<file path="src/rtl/mem_ctrl_pkg.sv">
// Shared encodings for the memory controller: FSM states, request size codes,
// load/store tags and byte helpers.
package mem_ctrl_pkg;

  typedef enum logic [2:0] {
    MC_IDLE     = 3'd0,
    MC_IF_READ  = 3'd1,
    MC_LS_READ  = 3'd2,
    MC_LS_WRITE = 3'd3,
    MC_DONE     = 3'd4
  } mc_state_e;

  localparam logic [2:0] SIZE_B = 3'b001;
  localparam logic [2:0] SIZE_H = 3'b010;
  localparam logic [2:0] SIZE_W = 3'b100;

  localparam logic LOAD  = 1'b0;
  localparam logic STORE = 1'b1;
  localparam logic TRUE  = 1'b1;
  localparam logic FALSE = 1'b0;

  // Unknown size codes fall back to a full word.
  function automatic logic [2:0] size_bytes(input logic [2:0] op);
    case (op)
      SIZE_B:  return 3'd1;
      SIZE_H:  return 3'd2;
      default: return 3'd4;
    endcase
  endfunction

  function automatic logic [7:0] get_byte(input logic [31:0] w, input logic [1:0] k);
    return w[8*k +: 8];
  endfunction

endpackage

</file>
<file path="src/rtl/mem_ctrl_assembler.sv">
// Little-endian byte accumulator: merges one byte per cycle into a 32-bit word.
// o_word_next exposes the merged word so a finishing edge can register it directly.
module mem_byte_assembler
  import mem_ctrl_pkg::*;
(
  input  logic        clk,
  input  logic        rst,
  input  logic        i_en,
  input  logic        i_clr,
  input  logic        i_we,
  input  logic [1:0]  i_idx,
  input  logic [7:0]  i_byte,
  output logic [31:0] o_word_next
);

  logic [31:0] r_word;

  always_comb begin
    o_word_next = i_clr ? 32'd0 : r_word;
    if (i_we) o_word_next[8*i_idx +: 8] = i_byte;
  end

  always_ff @(posedge clk or posedge rst) begin
    if (rst)       r_word <= 32'd0;
    else if (i_en) r_word <= o_word_next;
  end

endmodule

</file>
<file path="src/rtl/mem_ctrl.sv">
// Byte-serial memory controller: arbitrates LSB and instruction-fetch requests onto
// a byte-wide synchronous RAM/IO bus. Optional IO back-pressure: MEM_CTRL_IO_STALL_EN.
module mem_ctrl
  import mem_ctrl_pkg::*;
#(
  parameter int         ADDR_W     = 32,
  parameter logic [1:0] IO_BASE_HI = 2'b11
) (
  input  logic              clk,
  input  logic              rst,
  input  logic              rdy,
  input  logic              jump_flag,
  input  logic              if_enable,
  input  logic [ADDR_W-1:0] if_addr,
  output logic              if_success,
  output logic [31:0]       if_data,
  input  logic              lsb_enable,
  input  logic [2:0]        lsb_op_size,
  input  logic [ADDR_W-1:0] lsb_addr,
  input  logic [31:0]       lsb_wdata,
  input  logic              lsb_wr_tag,
  output logic              lsb_success,
  output logic [31:0]       lsb_rdata,
  input  logic [7:0]        ram_din,
  output logic [7:0]        ram_dout,
  output logic [ADDR_W-1:0] ram_a,
  output logic              ram_wr,
  input  logic              io_buffer_full
);

  mc_state_e         r_state;
  logic [ADDR_W-1:0] r_addr;
  logic [31:0]       r_wdata;
  logic [2:0]        r_n;
  logic [2:0]        r_cnt;
  logic              r_is_io;
  logic              r_if_success, r_lsb_success, r_ram_wr;
  logic [31:0]       r_if_data, r_lsb_rdata;
  logic [7:0]        r_ram_dout;
  logic [ADDR_W-1:0] r_ram_a;

  logic              w_lsb_io, w_io_block, w_wr_stall;
  logic              w_accept_ls, w_accept_if, w_rd_state, w_abort;
  logic [2:0]        w_cnt_inc;
  logic [1:0]        w_asm_idx;
  logic [31:0]       w_word_next;

  assign w_lsb_io    = (lsb_addr[17:16] == IO_BASE_HI);
  assign w_accept_ls = (r_state == MC_IDLE) && lsb_enable && !w_io_block;
  assign w_accept_if = (r_state == MC_IDLE) && !lsb_enable && if_enable && !jump_flag;
  assign w_rd_state  = (r_state == MC_IF_READ) || (r_state == MC_LS_READ);
  assign w_abort     = (r_state == MC_IF_READ) && jump_flag;
  assign w_cnt_inc   = r_cnt + 3'd1;
  assign w_asm_idx   = r_cnt[1:0] - 2'd1;

`ifdef MEM_CTRL_IO_STALL_EN
  assign w_io_block = (lsb_wr_tag == STORE) && w_lsb_io && io_buffer_full;
  assign w_wr_stall = (r_state == MC_LS_WRITE) && r_is_io && io_buffer_full;
`else
  logic w_unused_io;
  assign w_unused_io = io_buffer_full ^ r_is_io;
  assign w_io_block  = FALSE;
  assign w_wr_stall  = FALSE;
`endif

  // Byte k of a read lands on ram_din while r_cnt == k+1.
  mem_byte_assembler u_asm (
    .clk         (clk),
    .rst         (rst),
    .i_en        (rdy),
    .i_clr       (w_accept_ls || w_accept_if),
    .i_we        (w_rd_state && !w_abort && (r_cnt != 3'd0)),
    .i_idx       (w_asm_idx),
    .i_byte      (ram_din),
    .o_word_next (w_word_next)
  );

  always_ff @(posedge clk or posedge rst) begin
    if (rst) begin
      r_state       <= MC_IDLE;
      r_addr        <= '0;
      r_wdata       <= '0;
      r_n           <= '0;
      r_cnt         <= '0;
      r_is_io       <= FALSE;
      r_if_success  <= FALSE;
      r_lsb_success <= FALSE;
      r_ram_wr      <= FALSE;
      r_if_data     <= '0;
      r_lsb_rdata   <= '0;
      r_ram_dout    <= '0;
      r_ram_a       <= '0;
    end else if (rdy) begin
      case (r_state)
        MC_IDLE: begin
          r_cnt <= 3'd0;
          if (w_accept_ls) begin
            r_addr  <= lsb_addr;
            r_wdata <= lsb_wdata;
            r_n     <= size_bytes(lsb_op_size);
            r_is_io <= w_lsb_io;
            r_ram_a <= lsb_addr;
            if (lsb_wr_tag == STORE) begin
              r_state    <= MC_LS_WRITE;
              r_ram_wr   <= TRUE;
              r_ram_dout <= lsb_wdata[7:0];
            end else begin
              r_state <= MC_LS_READ;
            end
          end else if (w_accept_if) begin
            r_addr  <= if_addr;
            r_n     <= SIZE_W;
            r_is_io <= FALSE;
            r_ram_a <= if_addr;
            r_state <= MC_IF_READ;
          end
        end
        MC_IF_READ, MC_LS_READ: begin
          if (w_abort) begin
            r_state <= MC_IDLE;
          end else begin
            r_cnt <= w_cnt_inc;
            if (w_cnt_inc < r_n) r_ram_a <= r_addr + ADDR_W'(w_cnt_inc);
            if (r_cnt == r_n) begin
              r_state <= MC_DONE;
              if (r_state == MC_IF_READ) begin
                r_if_success <= TRUE;
                r_if_data    <= w_word_next;
              end else begin
                r_lsb_success <= TRUE;
                r_lsb_rdata   <= w_word_next;
              end
            end
          end
        end
        MC_LS_WRITE: begin
          if (!w_wr_stall) begin
            if (w_cnt_inc < r_n) begin
              r_cnt      <= w_cnt_inc;
              r_ram_a    <= r_addr + ADDR_W'(w_cnt_inc);
              r_ram_dout <= get_byte(r_wdata, w_cnt_inc[1:0]);
            end else begin
              r_ram_wr      <= FALSE;
              r_lsb_success <= TRUE;
              r_state       <= MC_DONE;
            end
          end
        end
        MC_DONE: begin
          r_if_success  <= FALSE;
          r_lsb_success <= FALSE;
          r_state       <= MC_IDLE;
        end
        default: r_state <= MC_IDLE;
      endcase
    end
  end

  assign if_success  = r_if_success;
  assign if_data     = r_if_data;
  assign lsb_success = r_lsb_success;
  assign lsb_rdata   = r_lsb_rdata;
  assign ram_dout    = r_ram_dout;
  assign ram_a       = r_ram_a;
  // A frozen or back-pressured write cycle must not be seen by the RAM.
  assign ram_wr      = r_ram_wr && rdy && !w_wr_stall;

endmodule
</file>
<file path="config.mk">
export PLATFORM = ihp-sg13g2
export DESIGN_NAME = mem_ctrl
export DESIGN_NICKNAME = d
export VERILOG_FILES = /design/src/rtl/mem_ctrl_pkg.sv /design/src/rtl/mem_ctrl_assembler.sv /design/src/rtl/mem_ctrl.sv
export SDC_FILE = /design/constraint.sdc
export NUM_CORES = 1
export LEC_CHECK = 0
export ABC_AREA = 1
export BUFFER_PORTS_ARGS = -buffer_cell sg13g2_buf_2
export CAP_MARGIN = 40
export CORE_ASPECT_RATIO = 0.7
export CORE_MARGIN = 20
export CORE_UTILIZATION = 35
export CTS_CLUSTER_DIAMETER = 80
export DETAILED_ROUTE_END_ITERATION = 8
export HOLD_SLACK_MARGIN = 0.1
export SYNTH_ARGS = -nofsm -noshare
export SYNTH_HDL_FRONTEND = slang
export SYNTH_HIERARCHICAL = 1
export SYNTH_SLANG_ARGS = --single-unit
</file>
<file path="constraint.sdc">
create_clock -name clk -period 11.28 [get_ports clk]
set_input_delay 1.128 -clock clk [delete_from_list [all_inputs] [get_ports clk]]
set_output_delay 1.128 -clock clk [all_outputs]
set_load 0.01 [all_outputs]
</file>
<file path="ihp-sg13g2_excerpts/config.mk">
# From ihp-sg13g2/config.mk (excerpt)
# A value set with ?= is a default, which the design's own settings replace.
export DONT_USE_CELLS += \
sg13g2_lgcp_1 \
sg13g2_sighold \
sg13g2_slgcp_1 \
sg13g2_dfrbp_2
export CORE_MARGIN ?= 17.5
export PLACE_DENSITY ?= 0.65
export MIN_ROUTING_LAYER    ?= Metal2
export MAX_ROUTING_LAYER    ?= Metal5
</file>
<file path="ihp-sg13g2_excerpts/tech.lef">
# From ihp-sg13g2/lef/sg13g2_tech.lef (excerpt)
LAYER Metal1
  TYPE ROUTING ;
  DIRECTION HORIZONTAL ;
  PITCH 0.42 ;
  WIDTH 0.16 ;
END Metal1
LAYER Metal2
  TYPE ROUTING ;
  DIRECTION VERTICAL ;
  PITCH 0.48 ;
  WIDTH 0.20 ;
END Metal2
LAYER Metal3
  TYPE ROUTING ;
  DIRECTION HORIZONTAL ;
  PITCH 0.42 ;
  WIDTH 0.20 ;
END Metal3
LAYER Metal4
  TYPE ROUTING ;
  DIRECTION VERTICAL ;
  PITCH 0.48 ;
  WIDTH 0.20 ;
END Metal4
LAYER Metal5
  TYPE ROUTING ;
  DIRECTION HORIZONTAL ;
  PITCH 0.42 ;
  WIDTH 0.20 ;
END Metal5
# From ihp-sg13g2/lef/sg13g2_stdcell.lef (excerpt)
SITE CoreSite
  CLASS CORE ;
  SIZE 0.48 BY 3.78 ;
END CoreSite
</file>
<file path="ihp-sg13g2_excerpts/setRC.tcl">
# From ihp-sg13g2/setRC.tcl (excerpt)
# Resistance in kohm and capacitance in pF, per um of wire. Final timing uses extracted values instead.
set_layer_rc -layer Metal2 -resistance 2.53519E-03 -capacitance 1.69121E-04
set_layer_rc -layer Metal3 -resistance 1.54329E-03 -capacitance 1.82832E-04
set_layer_rc -layer Metal4 -resistance 6.31424E-04 -capacitance 1.66454E-04
set_layer_rc -layer Metal5 -resistance 6.84051E-04 -capacitance 8.57431E-05
set_wire_rc -signal -resistance 2.07259E-03 -capacitance 1.73072E-04
set_wire_rc -clock -resistance 2.48603E-03 -capacitance 1.44812E-04
</file>
<file path="ihp-sg13g2_excerpts/cells.lib">
/* An excerpt, not the whole library; the values are those that the flow read. Cells: for some kinds
   of gate, the type with the most total area after synthesis of the first run. Some cells of the
   worst setup path after synthesis of the first run are included. Delay tables are given for some
   arcs of that path, cut to the rows and columns near its slews and loads. Of an arc's conditions,
   only those that set its delay on the path are kept. Other cells, attributes and tables are
   omitted. */
/* ihp-sg13g2/lib/sg13g2_stdcell_typ_1p20V_25C.lib */
library (sg13g2_stdcell_typ_1p20V_25C) {
  delay_model : table_lookup;
  capacitive_load_unit (1,pf);
  leakage_power_unit : "1pW";
  time_unit : "1ns";
  voltage_unit : "1V";
  nom_temperature : 25;
  nom_voltage : 1.2;
  operating_conditions (sg13g2_stdcell_typ_1p20V_25C) {
    process : 1;
    temperature : 25;
    voltage : 1.2;
  }
  lu_table_template (TIMING_DELAY_7x7ds1) {
    variable_1 : input_net_transition;
    variable_2 : total_output_net_capacitance;
  }
  cell (sg13g2_buf_8) {
    area : 23.5872;
    pin (X) {
      direction : "output";
      function : "A";
      max_capacitance : 2.4;
      timing () {
        related_pin : "A";
        timing_sense : positive_unate;
        timing_type : combinational;
        cell_rise (TIMING_DELAY_7x7ds1) {
          index_1 ("0.0186, 0.0966");
          index_2 ("0.001, 0.1872");
          values ( \
            "0.0558704, 0.128711", \
            "0.0936785, 0.167695" \
          );
        }
      }
    }
    pin (A) {
      direction : "input";
      capacitance : 0.00856578;
    }
  }
  cell (sg13g2_dfrbpq_1) {
    area : 48.9888;
    cell_leakage_power : 510.516;
    pin (Q) {
      direction : "output";
      function : "IQ";
      max_capacitance : 0.3;
      timing () {
        related_pin : "CLK";
        timing_sense : non_unate;
        timing_type : rising_edge;
        cell_rise (TIMING_DELAY_7x7ds1) {
          index_1 ("0.0186, 0.0966, 0.174");
          index_2 ("0.001, 0.0234");
          values ( \
            "0.156312, 0.221556", \
            "0.193883, 0.259702", \
            "0.219552, 0.28525" \
          );
        }
      }
    }
    pin (CLK) {
      direction : "input";
      capacitance : 0.00276968;
    }
    pin (D) {
      direction : "input";
      capacitance : 0.00141962;
    }
    pin (RESET_B) {
      direction : "input";
      capacitance : 0.00508666;
    }
    ff (IQ,IQN) {
      clear : "RESET_B'";
      clocked_on : "CLK";
      next_state : "D";
    }
  }
  cell (sg13g2_nand2_1) {
    area : 7.2576;
    cell_leakage_power : 81.2456;
    pin (Y) {
      direction : "output";
      function : "!(A*B)";
      max_capacitance : 0.3;
      timing () {
        related_pin : "A";
        timing_sense : negative_unate;
        timing_type : combinational;
        cell_fall (TIMING_DELAY_7x7ds1) {
          index_1 ("0.0186, 0.0966");
          index_2 ("0.001, 0.0234");
          values ( \
            "0.0301493, 0.124142", \
            "0.0529312, 0.165599" \
          );
        }
      }
    }
    pin (A) {
      direction : "input";
      capacitance : 0.00288593;
    }
    pin (B) {
      direction : "input";
      capacitance : 0.00297812;
    }
  }
  cell (sg13g2_nand2_2) {
    area : 10.8864;
    pin (Y) {
      direction : "output";
      function : "!(A*B)";
      max_capacitance : 0.6;
      timing () {
        related_pin : "B";
        timing_sense : negative_unate;
        timing_type : combinational;
        cell_rise (TIMING_DELAY_7x7ds1) {
          index_1 ("0.0186, 0.0966");
          index_2 ("0.001, 0.0468, 0.078");
          values ( \
            "0.0246127, 0.0903247, 0.133784", \
            "0.0487727, 0.133504, 0.17829" \
          );
        }
      }
    }
    pin (A) {
      direction : "input";
      capacitance : 0.00559162;
    }
    pin (B) {
      direction : "input";
      capacitance : 0.00571313;
    }
  }
  cell (sg13g2_nor3_2) {
    area : 16.3296;
    pin (Y) {
      direction : "output";
      function : "!(A+B+C)";
      max_capacitance : 0.6;
      timing () {
        related_pin : "C";
        timing_sense : negative_unate;
        timing_type : combinational;
        cell_rise (TIMING_DELAY_7x7ds1) {
          index_1 ("0.174, 0.3294, 0.6408");
          index_2 ("0.001, 0.0468, 0.078");
          values ( \
            "0.0837911, 0.313448, 0.451341", \
            "0.103388, 0.372808, 0.514885", \
            "0.131708, 0.469908, 0.631673" \
          );
        }
      }
    }
    pin (A) {
      direction : "input";
      capacitance : 0.00575969;
    }
    pin (B) {
      direction : "input";
      capacitance : 0.0057518;
    }
    pin (C) {
      direction : "input";
      capacitance : 0.00557185;
    }
  }
  cell (sg13g2_o21ai_1) {
    area : 9.072;
    cell_leakage_power : 126.64;
    pin (Y) {
      direction : "output";
      function : "!((A1+A2)*B1)";
      max_capacitance : 0.3;
      timing () {
        related_pin : "A2";
        timing_sense : negative_unate;
        timing_type : combinational;
        cell_rise (TIMING_DELAY_7x7ds1) {
          index_1 ("0.0186, 0.0966");
          index_2 ("0.001, 0.0234");
          values ( \
            "0.0584838, 0.216364", \
            "0.0878974, 0.251992" \
          );
        }
      }
    }
    pin (A1) {
      direction : "input";
      capacitance : 0.00337155;
    }
    pin (A2) {
      direction : "input";
      capacitance : 0.0033406;
    }
    pin (B1) {
      direction : "input";
      capacitance : 0.00320963;
    }
  }
  cell (sg13g2_xnor2_1) {
    area : 14.5152;
    pin (Y) {
      direction : "output";
      function : "!(A^B)";
      max_capacitance : 0.3;
      timing () {
        related_pin : "B";
        timing_sense : positive_unate;
        timing_type : combinational;
        when : "A";
        cell_fall (TIMING_DELAY_7x7ds1) {
          index_1 ("0.0186, 0.0966");
          index_2 ("0.001, 0.0234, 0.039");
          values ( \
            "0.0719399, 0.16319, 0.226812", \
            "0.103958, 0.197621, 0.261463" \
          );
        }
      }
    }
    pin (A) {
      direction : "input";
      capacitance : 0.00562179;
    }
    pin (B) {
      direction : "input";
      capacitance : 0.00508831;
    }
  }
}
</file>
Word level (Yosys, flattened, before mapping):

Index checks and enable logic that the tools add are counted.

* word-level logic and storage cells: 110
* output and inout port bits: 107
* latch bits: 0
* memory bits (read-only): 0
* input port bits: 115
* bits in writable memories: 0
* flip-flop bits (word level): 212
* memories kept: 0

* equality and inequality tests: 17
* bitwise logic cells: 2
* shifts and indexed selects: 3
* $mul: 0
* multiplexer cells: 38
* reduce and logical (&&, ||, !) cells: 32
* $add $sub $neg: 4
* divide/modulo/power cells: 0
* $lt $le $gt $ge: 1

Operators by type and width (count)
* $mux W32: 6
* $pmux W32 S3: 1
* $neg A5 Y34: 1
* $shift A8 B34 Y32 const A: 1
* $shiftx A8 B34 Y32: 1
* $add A32 B3 Y32: 1
* $bwmux W32: 1
* $shiftx A32 B6 Y8: 1
* $mux W3: 9
* $reduce_and A5 Y1: 5
* $mux W8: 3
* $pmux W3 S3: 2
* $pmux W8 S2: 1
* $ne A2 B2 Y1 const B: 7
* $reduce_and A4 Y1: 3
* $mux W1: 11
* $eq A3 B2 Y1 const B: 3
* $reduce_bool A3 Y1: 3
* $logic_and A1 B1 Y1: 8
* $eq A3 B1 Y1 const B: 2
* $pmux W3 S2: 1
* $reduce_and A3 Y1: 2
* $reduce_and A6 Y1: 1
* $reduce_bool A2 Y1: 3
* 15 further kinds: 20

Depth between registers and ports, before layout:

Gate-level depths: netlist of the first run.

* word-level depth: 8
* depth in mapped cells: 18
* mapped depth without buffers: 17

Hierarchy:

The synthesis of the first run kept the hierarchy.

Modules (own cells, without submodules)
* mem_ctrl: instances 1, sequential area each 8818.0 µm², area an instance 15559.5 µm², cells an instance 957
* mem_byte_assembler: instances 1, sequential area each 1567.6 µm², area an instance 3656.0 µm², cells an instance 294

Worst setup path before layout of the first run:

Ideal clock, no wire load.

* path type: register -> register
* from: reg r_cnt[1]
* to: reg r_ram_a[26] (netlist: ram_a[26])
* setup slack: 8.709 ns
* buffers on the path: 1
* library setup time: 0.122 ns
* stages on the path, launching flop included: 18
* arrival time: 2.449 ns
* period minus slack after synthesis: 2.571 ns
* data required time: 11.158 ns
* cell sequence: dfrbpq_1 buf_8 nand2_2 xnor2_1 nand2b_2 nand2_2 nand4_1 nor3_2 nand4_1 nor3_2 nand4_1 nor3_2 nand4_1 nor2_2 nand3_1 xnor2_1 o21ai_1 nand2_1

* longest elaborated chain between the ends: 5
* elaborated cells between the ends (all ways): 6
* classes of those cells: add/sub (2); order compare (1); mux (3)

RTL lines
* start: declaration: RTL line mem_ctrl.sv:35 `logic [2:0] r_cnt;`
* start signal: assignment: RTL line mem_ctrl.sv:122 `r_cnt <= w_cnt_inc;`
* start signal: assignment: RTL line mem_ctrl.sv:139 `r_cnt <= w_cnt_inc;`
* $add A3 B1 Y3 *: RTL line mem_ctrl.sv:53 `assign w_cnt_inc = r_cnt + 3'd1;`
* $add A32 B3 Y32 / $lt A3 B3 Y1 (equally long branches): RTL line mem_ctrl.sv:123, mem_ctrl.sv:140, mem_ctrl.sv:138
* $mux W32 *: RTL line mem_ctrl.sv:123, mem_ctrl.sv:138
* $mux W32: RTL line mem_ctrl.sv:119 `if (w_abort) begin`
* $pmux W32 S3 *: RTL line mem_ctrl.sv:94 `case (r_state)`
* end signal: assignment: RTL line mem_ctrl.sv:102 `r_ram_a <= lsb_addr;`
* end signal: assignment: RTL line mem_ctrl.sv:123 `if (w_cnt_inc < r_n) r_ram_a <= r_addr + ADDR_W'(w_cnt_inc);`
* end signal: assignment: RTL line mem_ctrl.sv:140 `r_ram_a <= r_addr + ADDR_W'(w_cnt_inc);`
* end: declaration: RTL line mem_ctrl.sv:40 `logic [ADDR_W-1:0] r_ram_a;`

Mark *: on every way between the ends. The rest lies on a longest branch, timed or not. The select of a mux whose other input is x is not followed.
A chain may end at the register's enable or synchronous reset.

Worst setup path after layout of the first run:

* from: reg r_cnt[1]
* to: reg r_ram_a[30] (netlist: ram_a[30])

Same word-level chain as after synthesis.

Cells and area after synthesis of the first run, for the excerpt's cell types:

Instances and area
* dfrbpq_1: count 212, area 10385.6 µm²
* nand2_1: count 275, area 1995.8 µm²
* o21ai_1: count 167, area 1515.0 µm²
* xnor2_1: count 12, area 174.2 µm²
* nor3_2: count 5, area 81.6 µm²
* buf_8: count 3, area 70.8 µm²
* nand2_2: count 4, area 43.5 µm²
* other types (24): count 573, area 4948.9 µm²
* all cells: count 1251, area 19215.6 µm²

Worst setup path after synthesis of the first run, arc by arc:

Ideal clock, no wire load.

* path type: register -> register
* clock arrival at the launching flip-flop: 0.0000 ns

Arc by arc
* dfrbpq_1: timing arc CLK->Q, edges rise->rise, slew at the input 0.0000 ns, fanout 1, load capacitance 0.0087 pF, cell delay 0.1698 ns
* buf_8: timing arc A->X, edges rise->rise, slew at the input 0.0467 ns, fanout 7, load capacitance 0.0289 pF, cell delay 0.0805 ns
* nand2_2: timing arc B->Y, edges rise->fall, slew at the input 0.0291 ns, fanout 3, load capacitance 0.0110 pF, cell delay 0.0590 ns
* xnor2_1: timing arc B->Y, edges fall->fall, slew at the input 0.0463 ns, fanout 5, load capacitance 0.0143 pF, cell delay 0.1379 ns
* nand2b_2: timing arc A_N->Y, edges fall->fall, slew at the input 0.1036 ns, fanout 3, load capacitance 0.0114 pF, cell delay 0.1484 ns
* nand2_2: timing arc B->Y, edges fall->rise, slew at the input 0.0509 ns, fanout 2, load capacitance 0.0058 pF, cell delay 0.0424 ns
* nand4_1: timing arc A->Y, edges rise->fall, slew at the input 0.0314 ns, fanout 4, load capacitance 0.0165 pF, cell delay 0.1861 ns
* nor3_2: timing arc C->Y, edges fall->rise, slew at the input 0.2130 ns, fanout 2, load capacitance 0.0058 pF, cell delay 0.1139 ns
* nand4_1: timing arc A->Y, edges rise->fall, slew at the input 0.1012 ns, fanout 4, load capacitance 0.0163 pF, cell delay 0.2121 ns
* nor3_2: timing arc C->Y, edges fall->rise, slew at the input 0.2147 ns, fanout 4, load capacitance 0.0141 pF, cell delay 0.1577 ns
* nand4_1: timing arc A->Y, edges rise->fall, slew at the input 0.1486 ns, fanout 4, load capacitance 0.0162 pF, cell delay 0.2284 ns
* nor3_2: timing arc C->Y, edges fall->rise, slew at the input 0.2195 ns, fanout 4, load capacitance 0.0141 pF, cell delay 0.1587 ns
* nand4_1: timing arc A->Y, edges rise->fall, slew at the input 0.1493 ns, fanout 4, load capacitance 0.0213 pF, cell delay 0.2740 ns
* nor2_2: timing arc B->Y, edges fall->rise, slew at the input 0.2700 ns, fanout 3, load capacitance 0.0111 pF, cell delay 0.1241 ns
* nand3_1: timing arc A->Y, edges rise->fall, slew at the input 0.1048 ns, fanout 2, load capacitance 0.0073 pF, cell delay 0.1133 ns
* xnor2_1: timing arc B->Y, edges fall->fall, slew at the input 0.0962 ns, fanout 1, load capacitance 0.0032 pF, cell delay 0.1128 ns
* o21ai_1: timing arc A2->Y, edges fall->rise, slew at the input 0.0438 ns, fanout 1, load capacitance 0.0029 pF, cell delay 0.0817 ns
* nand2_1: timing arc A->Y, edges rise->fall, slew at the input 0.0730 ns, fanout 1, load capacitance 0.0014 pF, cell delay 0.0481 ns

* arrival time: 2.4488 ns
* data required time: 11.1580 ns
* setup slack: 8.7092 ns

==> impl_metrics.json, run 1 <==
{
  "status": "finished, final reports clean",
  "route.detailed.drc": 0,
  "crit_arrival_ns": 3.67,
  "finalCritPeriodShare_pct": 31.4,
  "slew_viol_final": 0,
  "final_cell_mix": "275 x nand2_1, 220 x buf_2, 212 x dfrbpq_1",
  "max_freq_mhz": 282,
  "worstSetupPathType": "reg2reg",
  "power.density_nw_per_um2": 133,
  "rows": 51,
  "grt_pass1_vias": 9756,
  "rsz0062_at_grt": "no",
  "total_power_uw": 3080,
  "cts_resized": 0,
  "cpPeakStageDelay_ns": 0.47,
  "clock_latency_ns": 0.25,
  "synth_fp_nets": 1366,
  "wl_mm": 44.7,
  "root_buffer": "buf_16",
  "setup_tns_ns": 0,
  "port_buffers": 220,
  "worst_pin_slew_ns": 0.538,
  "crit_path_start_kind": "register",
  "cp_max_fo": 7,
  "pin_count": 222,
  "die_area_um2": 75500,
  "placed_area_um2": 21500,
  "syn-instance-count": 1251,
  "hold_class": "reg2reg",
  "drive_gt1_share_pct": 17.4,
  "place_congestion": 0.536,
  "grt_first_pass_wirelength_mm": 68.1,
  "cts_setup_buffers": 0,
  "postRouteAntennaNets": 0,
  "vias_per_cell": 5.95,
  "syn2layout_area_growth_pct": 19.9,
  "initial_core_util_pct": 35.6,
  "clkTransAtPathRegs_ns": 0.03,
  "cts_inserted_buffers": 32,
  "synthFlopType": "dfrbpq_1",
  "seq_area_frac_synth_pct": 54.0,
  "synth_area_leader_cell": "dfrbpq_1",
  "required_ns": 11.41,
  "ys_types": 31,
  "clk_path_buf_depth": 3,
  "setup_slack_ns": 7.74,
  "drt_iter0_markers": 435,
  "grt_usage_pct": 7.59,
  "cts_hold_buf": 0,
  "diodes": 0,
  "end_kind": "register",
  "p_leak_uw": 2.05,
  "cts_tree": "done",
  "gr-total-overflow": 0,
  "synth_area_per_cell_um2": 15.4,
  "fin_nets": 1675,
  "tap_cells": 0,
  "wl_per_cell_um": 28.6,
  "crit_path_top_delay_cell": "nand4_1",
  "cts_sinks": 212,
  "place_ws_ns": 7.67,
  "finalClockSkew_ns": 0.00856,
  "ir_drop_mv": 1.82,
  "seqCellArea_um2": 10400,
  "ys_ff_latch": 212,
  "first_pass_iters": 4,
  "ys_warn_count": 4,
  "layout_commonest_cell": "nand2_1",
  "drv_fanout": 0,
  "nFillCells": 3333,
  "fin_crit_ns": 3.54,
  "core-area_um2": 53900,
  "die_w_um": 320,
  "vias": 9295,
  "die_y_um": 236,
  "netlist_area_um2": 19200,
  "stdcell_area_um2": 23000,
  "synth.top_cell.area_share_pct": 54.0,
  "whs_ns": 0.287,
  "dp_hpwl_mm": 35.8,
  "setup_viol": 0,
  "synth_area_leaders": "dfrbpq_1 54%, nand2_1 10%, o21ai_1 7.9%, a21oi_1 3.9%, inv_1 3.7%",
  "grt_max_degree": 9,
  "htreeDepth": 2,
  "antenna_found_initial": 0,
  "crit_chain": "nand2_2 -> xnor2_1 -> nand2b_2 -> nand2_2 -> nand4_1 -> nor3_2 -> nand4_1 -> nor3_2 -> nand4_1 -> nor3_2 -> nand4_1 -> nor3_2 -> nand2_1 -> xnor2_1 -> o21ai_1 -> nand2_1",
  "slew_headroom_pct": 78.5,
  "finalHoldViolations": 0,
  "maxCapViolCount": 0,
  "multi_input_area_um2": 7540
}
[synthesized netlist by cell type, types with 20 or more instances]
cell      count
o21ai_1     167
buf_1        56
mux2_1       32
a21oi_1      83
nand2_1     275
nand2b_1     33
a22oi_1      20
nand3_1      63
inv_1       132
nor2_1       67
and2_1       34
dfrbpq_1    212
[metal layers]
layer | routed length (um) | GRT usage [%]
Metal5 | 0 | 0
Metal4 | 625 | 0
Metal3 | 20900 | 12.9
Metal2 | 23100 | 18.0
[cells by family after synthesis]
kind of cell | Yosys count | synth area share (%)
muxes | 32 | 3.02
xor gates and xnor gates | 18 | 1.36
AOI/OAI and AO/OA | 280 | 13.6
buffers and inverters | 200 | 6.71
and+or+nand+nor | 509 | 21.2
DFF | 212 | 54.0
[worst paths after layout]
path | start | end | slack [ns] | cells past startpoint
setup reg to reg | r_cnt[1] | ram_a[30] | 7.74 | 16
setup / recovery | r_cnt[1] | ram_a[30] | 7.74 | 16
hold reg to reg | if_data[6] | if_data[6] | 0.29 | 2
hold / removal | if_data[6] | if_data[6] | 0.29 | 2
max in group asynchronous | rst | ram_a[6] | 8.50 | 8
min in group asynchronous | rst | u_asm/r_word[15] | 1.20 | 2
[flip-flops by register name (all words and copies together), names as in the netlist]
signal	count
lsb_rdata	32
ram_a	32
r_wdata	32
r_cnt	3
r_state	3
r_ram_wr	1
if_data	32
ram_dout	8
r_n	3
u_asm/r_word	32
lsb_success	1
if_success	1
r_addr	32
[worst max-delay path, delay by kind of cell, from the launching register on]
family,cells,cell delay (ns)
compound gates,1,0.09
xor+xnor,2,0.31
flops,1,0.26
simple gates,13,2.77
[per-stage QoR]
| stage | utilization, % | std cells |
|---|---|---|
| global route | 42.7 | 1561 |
| global placement | 39.9 | 1526 |
| floorplan | - | 1251 |
| detailed placement | 39.9 | 1526 |
| CTS | 42.7 | 1561 |
| finish | 42.7 | 1561 |
[final cells by class]
cell class,instances,area share (%)
multi-input combinational,839,32.7
clock buffer,33,6.49
sequential,212,45.1
timing repair buffer,342,12.5
inverter,133,3.16
clock inverter,2,0.0630
[power breakdown]
part,switching (uW),internal (uW)
combinational,508,334
clock,226,426
sequential,122,1460
Power figures use the tool's default switching activity.
==> inputs of run 2 (changes only) <==
==> constraint.sdc (replaced) <==
create_clock -name clk -period 3.6 [get_ports clk]
set_input_delay 0.36 -clock clk [delete_from_list [all_inputs] [get_ports clk]]
set_output_delay 0.36 -clock clk [all_outputs]
set_load 0.01 [all_outputs]
==> run 2 against run 1 <==
First-iteration DRC count increased by 2.3%; global-route usage about the same; final cell count rose by 0.13%; worst hold slack worse by 0.0018 ns; die area unchanged; worst setup slack got worse by 7.2 ns; design area about the same; flip-flop and latch count unchanged; clock power rose to 3.1 times the previous value; core utilization is essentially flat; clock skew shrank 0.00053 ns; via count shrank 0.32%; critical path type unchanged; critical endpoint unchanged; largest cell class unchanged.
==> impl_metrics.json, run 2 (synthesized netlist as in run 1, its figures left out) <==
{
  "layout_commonest_cell": "nand2_1",
  "cts_tree": "done",
  "postRouteAntennaNets": 0,
  "final_cell_mix": "275 x nand2_1, 220 x buf_2, 212 x dfrbpq_1",
  "diodes": 0,
  "stdcell_area_um2": 23100,
  "clkTransAtPathRegs_ns": 0.02,
  "grt_pass1_vias": 9813,
  "cts_sinks": 212,
  "clockPowerShare_pct": 21.3,
  "worstSetupPathType": "reg2reg",
  "die_y_um": 236,
  "syn2layout_area_growth_pct": 20.0,
  "crit_path_start_kind": "register",
  "htreeDepth": 2,
  "p_sw_share_pct": 27.8,
  "antenna_found_initial": 0,
  "power_frac_seq_pct": 51.4,
  "initial_core_util_pct": 35.6,
  "cp_max_fo": 7,
  "end_kind": "register",
  "root_buffer": "buf_16",
  "tap_cells": 0,
  "drive_gt1_share_pct": 17.4,
  "crit_path_top_delay_cell": "nand4_1",
  "place_congestion": 0.533,
  "crit_chain": "nand2_2 -> xnor2_1 -> nand2b_2 -> nand2_2 -> nand4_1 -> nor3_2 -> nand4_1 -> buf_1 -> nor3_2 -> nand4_1 -> nor3_2 -> nand4_1 -> nor3_2 -> nand2_1 -> xnor2_1 -> o21ai_1 -> nand2_1",
  "crit_arrival_ns": 3.20,
  "first_pass_iters": 5,
  "cts_setup_buffers": 0,
  "slew_headroom_pct": 83.4,
  "use_metal3_pct": 13.1,
  "wl_mm": 44.8,
  "wl_metal2_mm": 22.9,
  "grt_max_degree": 9,
  "clk_path_buf_depth": 3,
  "ir_drop_mv": 10.0,
  "status": "finished, final reports clean",
  "use_metal2_pct": 17.8,
  "drt_iter0_markers": 445,
  "dp_hpwl_mm": 35.9,
  "wl_per_cell_um": 28.7,
  "reg2reg_slack_ns": 0.53,
  "finalCritPeriodShare_pct": 85.2,
  "clock_latency_ns": 0.25,
  "finalClockSkew_ns": 0.00804,
  "worst_pin_slew_ns": 0.416,
  "rr_worst_depth": 17,
  "finalHoldViolations": 0,
  "route.detailed.drc": 0,
  "cts_hold_buf": 0,
  "rows": 51,
  "vias_per_cell": 5.93,
  "dr_wl_metal3_mm": 21.0,
  "setup_viol": 0,
  "p_leak_uw": 2.05,
  "pwr-share-comb_pct": 27.3,
  "setup_slack_ns": 0.531,
  "place_ws_ns": 0.481,
  "internal-power_uw": 6950,
  "total_power_uw": 9630,
  "drv_fanout": 0,
  "wl_metal4_um": 903,
  "cpPeakStageDelay_ns": 0.33,
  "slew_viol_final": 0,
  "required_ns": 3.73,
  "pin_count": 222,
  "fin_nets": 1677,
  "setup_tns_ns": 0,
  "grt_usage_pct": 7.61,
  "power.density_nw_per_um2": 418,
  "gr-total-overflow": 0,
  "hold_class": "reg2reg",
  "use_metal4_pct": 0.0634,
  "core-area_um2": 53900,
  "vias": 9265,
  "port_buffers": 220,
  "cts_inserted_buffers": 32,
  "rsz0062_at_grt": "no",
  "top_usage_layer": "Metal2",
  "die_w_um": 320,
  "max_freq_mhz": 326,
  "grt_first_pass_wirelength_mm": 68.1,
  "maxCapViolCount": 0,
  "cts_resized": 0,
  "switchingPower_uw": 2680,
  "hold_depth": 2,
  "fin_crit_ns": 3.07,
  "die_area_um2": 75500,
  "placed_area_um2": 21600
}
[run 2: layout make-up]
class,instances,area (um2)
multi-input cells,839,7540
flip-flops and latches,212,10400
repair buffers,344,2900
fillers,3331,30900
clock inverters,2,14.5
inverters,133,731
clock buffers,33,1500
[run 2: worst max-delay path, delay by kind of cell, from the launching register on]
| family | cells | cell delay [ns] |
|---|---|---|
| simple gates | 13 | 2.12 |
| xor+xnor | 2 | 0.29 |
| flops | 1 | 0.26 |
| buf+inv | 1 | 0.18 |
| compound gates | 1 | 0.10 |
[run 2: power by group through the flow]
stage | combinational (uW) | clock (uW) | sequential, uW
floorplan | 1640 | 0 | 4960
global placement | 2580 | 0 | 4960
detailed placement | 2640 | 0 | 4980
CTS | 2670 | 2070 | 4960
global route | 2980 | 2150 | 5030
finish | 2630 | 2050 | 4950
[run 2: stage by stage]
stage / cells / hold slack [ns] / util [%]
CTS: 1563 / 0.272 / 42.8
finish: 1563 / 0.285 / 42.8
global placement: 1528 / 0.276 / 40.0
detailed placement: 1528 / 0.280 / 40.0
floorplan: 1251 / 0.272 / -
global route: 1563 / 0.269 / 42.8
[run 2: worst paths after layout]
| kind | to | startpoint |
|---|---|---|
| max | ram_a[30] | r_cnt[1] |
| min | if_data[25] | if_data[25] |
| max reg2reg | ram_a[30] | r_cnt[1] |
| min reg2reg | if_data[25] | if_data[25] |
| max in group asynchronous | r_addr[27] | rst |
| min in group asynchronous | u_asm/r_word[11] | rst |
[run 2: metal layers]
| layer | part of all wire, % | vias up |
|---|---|---|
| Metal5 | 0 | - |
| Metal2 | 51 | 4279 |
| Metal3 | 47 | 139 |
| Metal4 | 2.0 | 0 |
| Metal1 | - | 4847 |
==> inputs of run 3 (changes only) <==
--- a/config.mk
+++ b/config.mk
@@ -10,10 +10,11 @@
 export CAP_MARGIN = 40
 export CORE_ASPECT_RATIO = 0.7
 export CORE_MARGIN = 20
-export CORE_UTILIZATION = 35
+export CORE_UTILIZATION = 55
 export CTS_CLUSTER_DIAMETER = 80
 export DETAILED_ROUTE_END_ITERATION = 8
 export HOLD_SLACK_MARGIN = 0.1
+export PLACE_DENSITY = 0.81
 export SYNTH_ARGS = -nofsm -noshare
 export SYNTH_HDL_FRONTEND = slang
 export SYNTH_HIERARCHICAL = 1
==> run 3 against run 2 <==
Sequential share of layout area increased by 0.16 points; sequential power is essentially flat; power is 1.3% lower; worst setup slack gained 0.023 ns; flip-flop and latch count is the same; core utilization up 25 points; first-iteration DRC count grew 20%; count of clock-buffer cells in the layout unchanged; die area fell by 32%; non-clock buffer count increased by 3.
==> impl_metrics.json, run 3 (synthesized netlist as in run 1, its figures left out) <==
{
  "root_buffer": "buf_8",
  "setup_tns_ns": 0,
  "initial_core_util_pct": 56.9,
  "route.detailed.drc": 0,
  "final_cell_mix": "275 x nand2_1, 224 x buf_2, 212 x dfrbpq_1",
  "end_kind": "register",
  "grt_max_degree": 9,
  "whs_ns": 0.240,
  "grt_usage_pct": 10.7,
  "p_leak_uw": 0.820,
  "postRouteAntennaNets": 0,
  "slew_viol_final": 0,
  "layout_commonest_cell": "nand2_1",
  "maxCapViolCount": 0,
  "reg2reg_slack_ns": 0.55,
  "clkTransAtPathRegs_ns": 0.03,
  "finalHoldViolations": 0,
  "syn2layout_area_growth_pct": 19.6,
  "max_freq_mhz": 328,
  "status": "finished, final reports clean",
  "wl_per_cell_um": 27.5,
  "first_pass_iters": 4,
  "rsz0062_at_grt": "no",
  "die_y_um": 196,
  "vias": 9383,
  "cts_resized": 0,
  "wl_mm": 43.1,
  "dp_hpwl_mm": 34.7,
  "cts_hold_buf": 0,
  "die_area_um2": 51700,
  "cp_max_fo": 7,
  "finalClockSkew_ns": 0.00941,
  "crit_arrival_ns": 3.23,
  "fin_crit_ns": 3.05,
  "gr-total-overflow": 0,
  "power.density_nw_per_um2": 414,
  "grt_pass1_vias": 9806,
  "clk_path_buf_depth": 3,
  "crit_path_start_kind": "register",
  "cts_tree": "done",
  "tap_cells": 0,
  "cts_inserted_buffers": 32,
  "core-area_um2": 33700,
  "fin_nets": 1680,
  "slew_headroom_pct": 82.8,
  "drive_gt1_share_pct": 17.6,
  "ir_drop_mv": 14.7,
  "rows": 40,
  "drv_fanout": 0,
  "drt_iter0_markers": 535,
  "finalCritPeriodShare_pct": 84.6,
  "pin_count": 222,
  "worstSetupPathType": "reg2reg",
  "nFillCells": 1652,
  "antenna_found_initial": 0,
  "grt_first_pass_wirelength_mm": 66.7,
  "hold_class": "in2reg",
  "htreeDepth": 2,
  "vias_per_cell": 6.00,
  "port_buffers": 220,
  "rr_worst_depth": 16,
  "worst_pin_slew_ns": 0.430,
  "stdcell_count": 1565,
  "clock_latency_ns": 0.30,
  "setup_viol": 0,
  "cts_sinks": 212,
  "cts_setup_buffers": 0,
  "required_ns": 3.78,
  "die_w_um": 263,
  "hold_depth": 3,
  "diodes": 0,
  "dp.cells": 1531,
  "place_congestion": 0.548
}
## run 3: changes by cell type in the layout (fill, tap and decap cells not counted), sizes merged
| cell | before | now |
|---|---|---|
| buf | 377 | 380 |
| inv | 135 | 134 |
## run 3: final timing paths
path | from | to
setup reg to reg | r_cnt[1] | ram_a[30]
min in group asynchronous | rst | lsb_rdata[7]
hold / removal | lsb_wdata[1] | r_wdata[1]
setup / recovery | r_cnt[1] | ram_a[30]
hold reg to reg | lsb_rdata[16] | lsb_rdata[16]
max in group asynchronous | rst | ram_dout[3]
## run 3: metal layers
layer   share of wire [%]  routed length, um  global-route usage [%]  vias to the layer above
Metal1                  -                  -                       -                     4857
Metal2                 50              21500                    24.8                     4345
Metal3                 47              20400                    18.5                      181
Metal4                2.5               1100                   0.151                        0
Metal5                  0                  0                       0                        -
## run 3: metrics by stage
step | power [uW] | util, % | setup slack (ns) | instance area (um2)
after floorplan | 6600 | - | 1.03 | 19200
after global placement | 7480 | 64.0 | 0.735 | 21600
final | 9510 | 68.1 | 0.554 | 23000
after global routing | 9980 | 68.1 | 0.117 | 23000
after CTS | 9520 | 68.1 | 0.496 | 23000
after detailed placement | 7610 | 64.0 | 0.490 | 21600
## run 3: cell type report
| class | count | area [um2] | share of cell area [%] |
|---|---|---|---|
| inverter | 133 | 731 | 3.18 |
| sequential | 212 | 10400 | 45.2 |
| clock inverter | 1 | 10.9 | 0.0474 |
| timing repair buffer | 347 | 2920 | 12.7 |
| multi-input combinational | 839 | 7540 | 32.8 |
| clock buffer | 33 | 1390 | 6.04 |
## run 3: worst max-delay path, stage by stage, from the launching register on
cell	delay (ns)
dfrbpq_1	0.27
nand2_2	0.12
xnor2_1	0.20
nand2b_2	0.17
nand2_2	0.05
nand4_1	0.16
nor3_2	0.12
nand4_1	0.30
nor3_2	0.24
nand4_1	0.25
nor3_2	0.15
nand4_1	0.32
nor3_2	0.22
nand2_1	0.11
xnor2_1	0.12
o21ai_1	0.10
nand2_1	0.05
## run 3: power breakdown
| part | total [uW] | internal, uW | switching [uW] |
|---|---|---|---|
| Sequential | 4970 | 4570 | 398 |
| Clock | 1900 | 1230 | 671 |
| Combinational | 2640 | 1050 | 1600 |
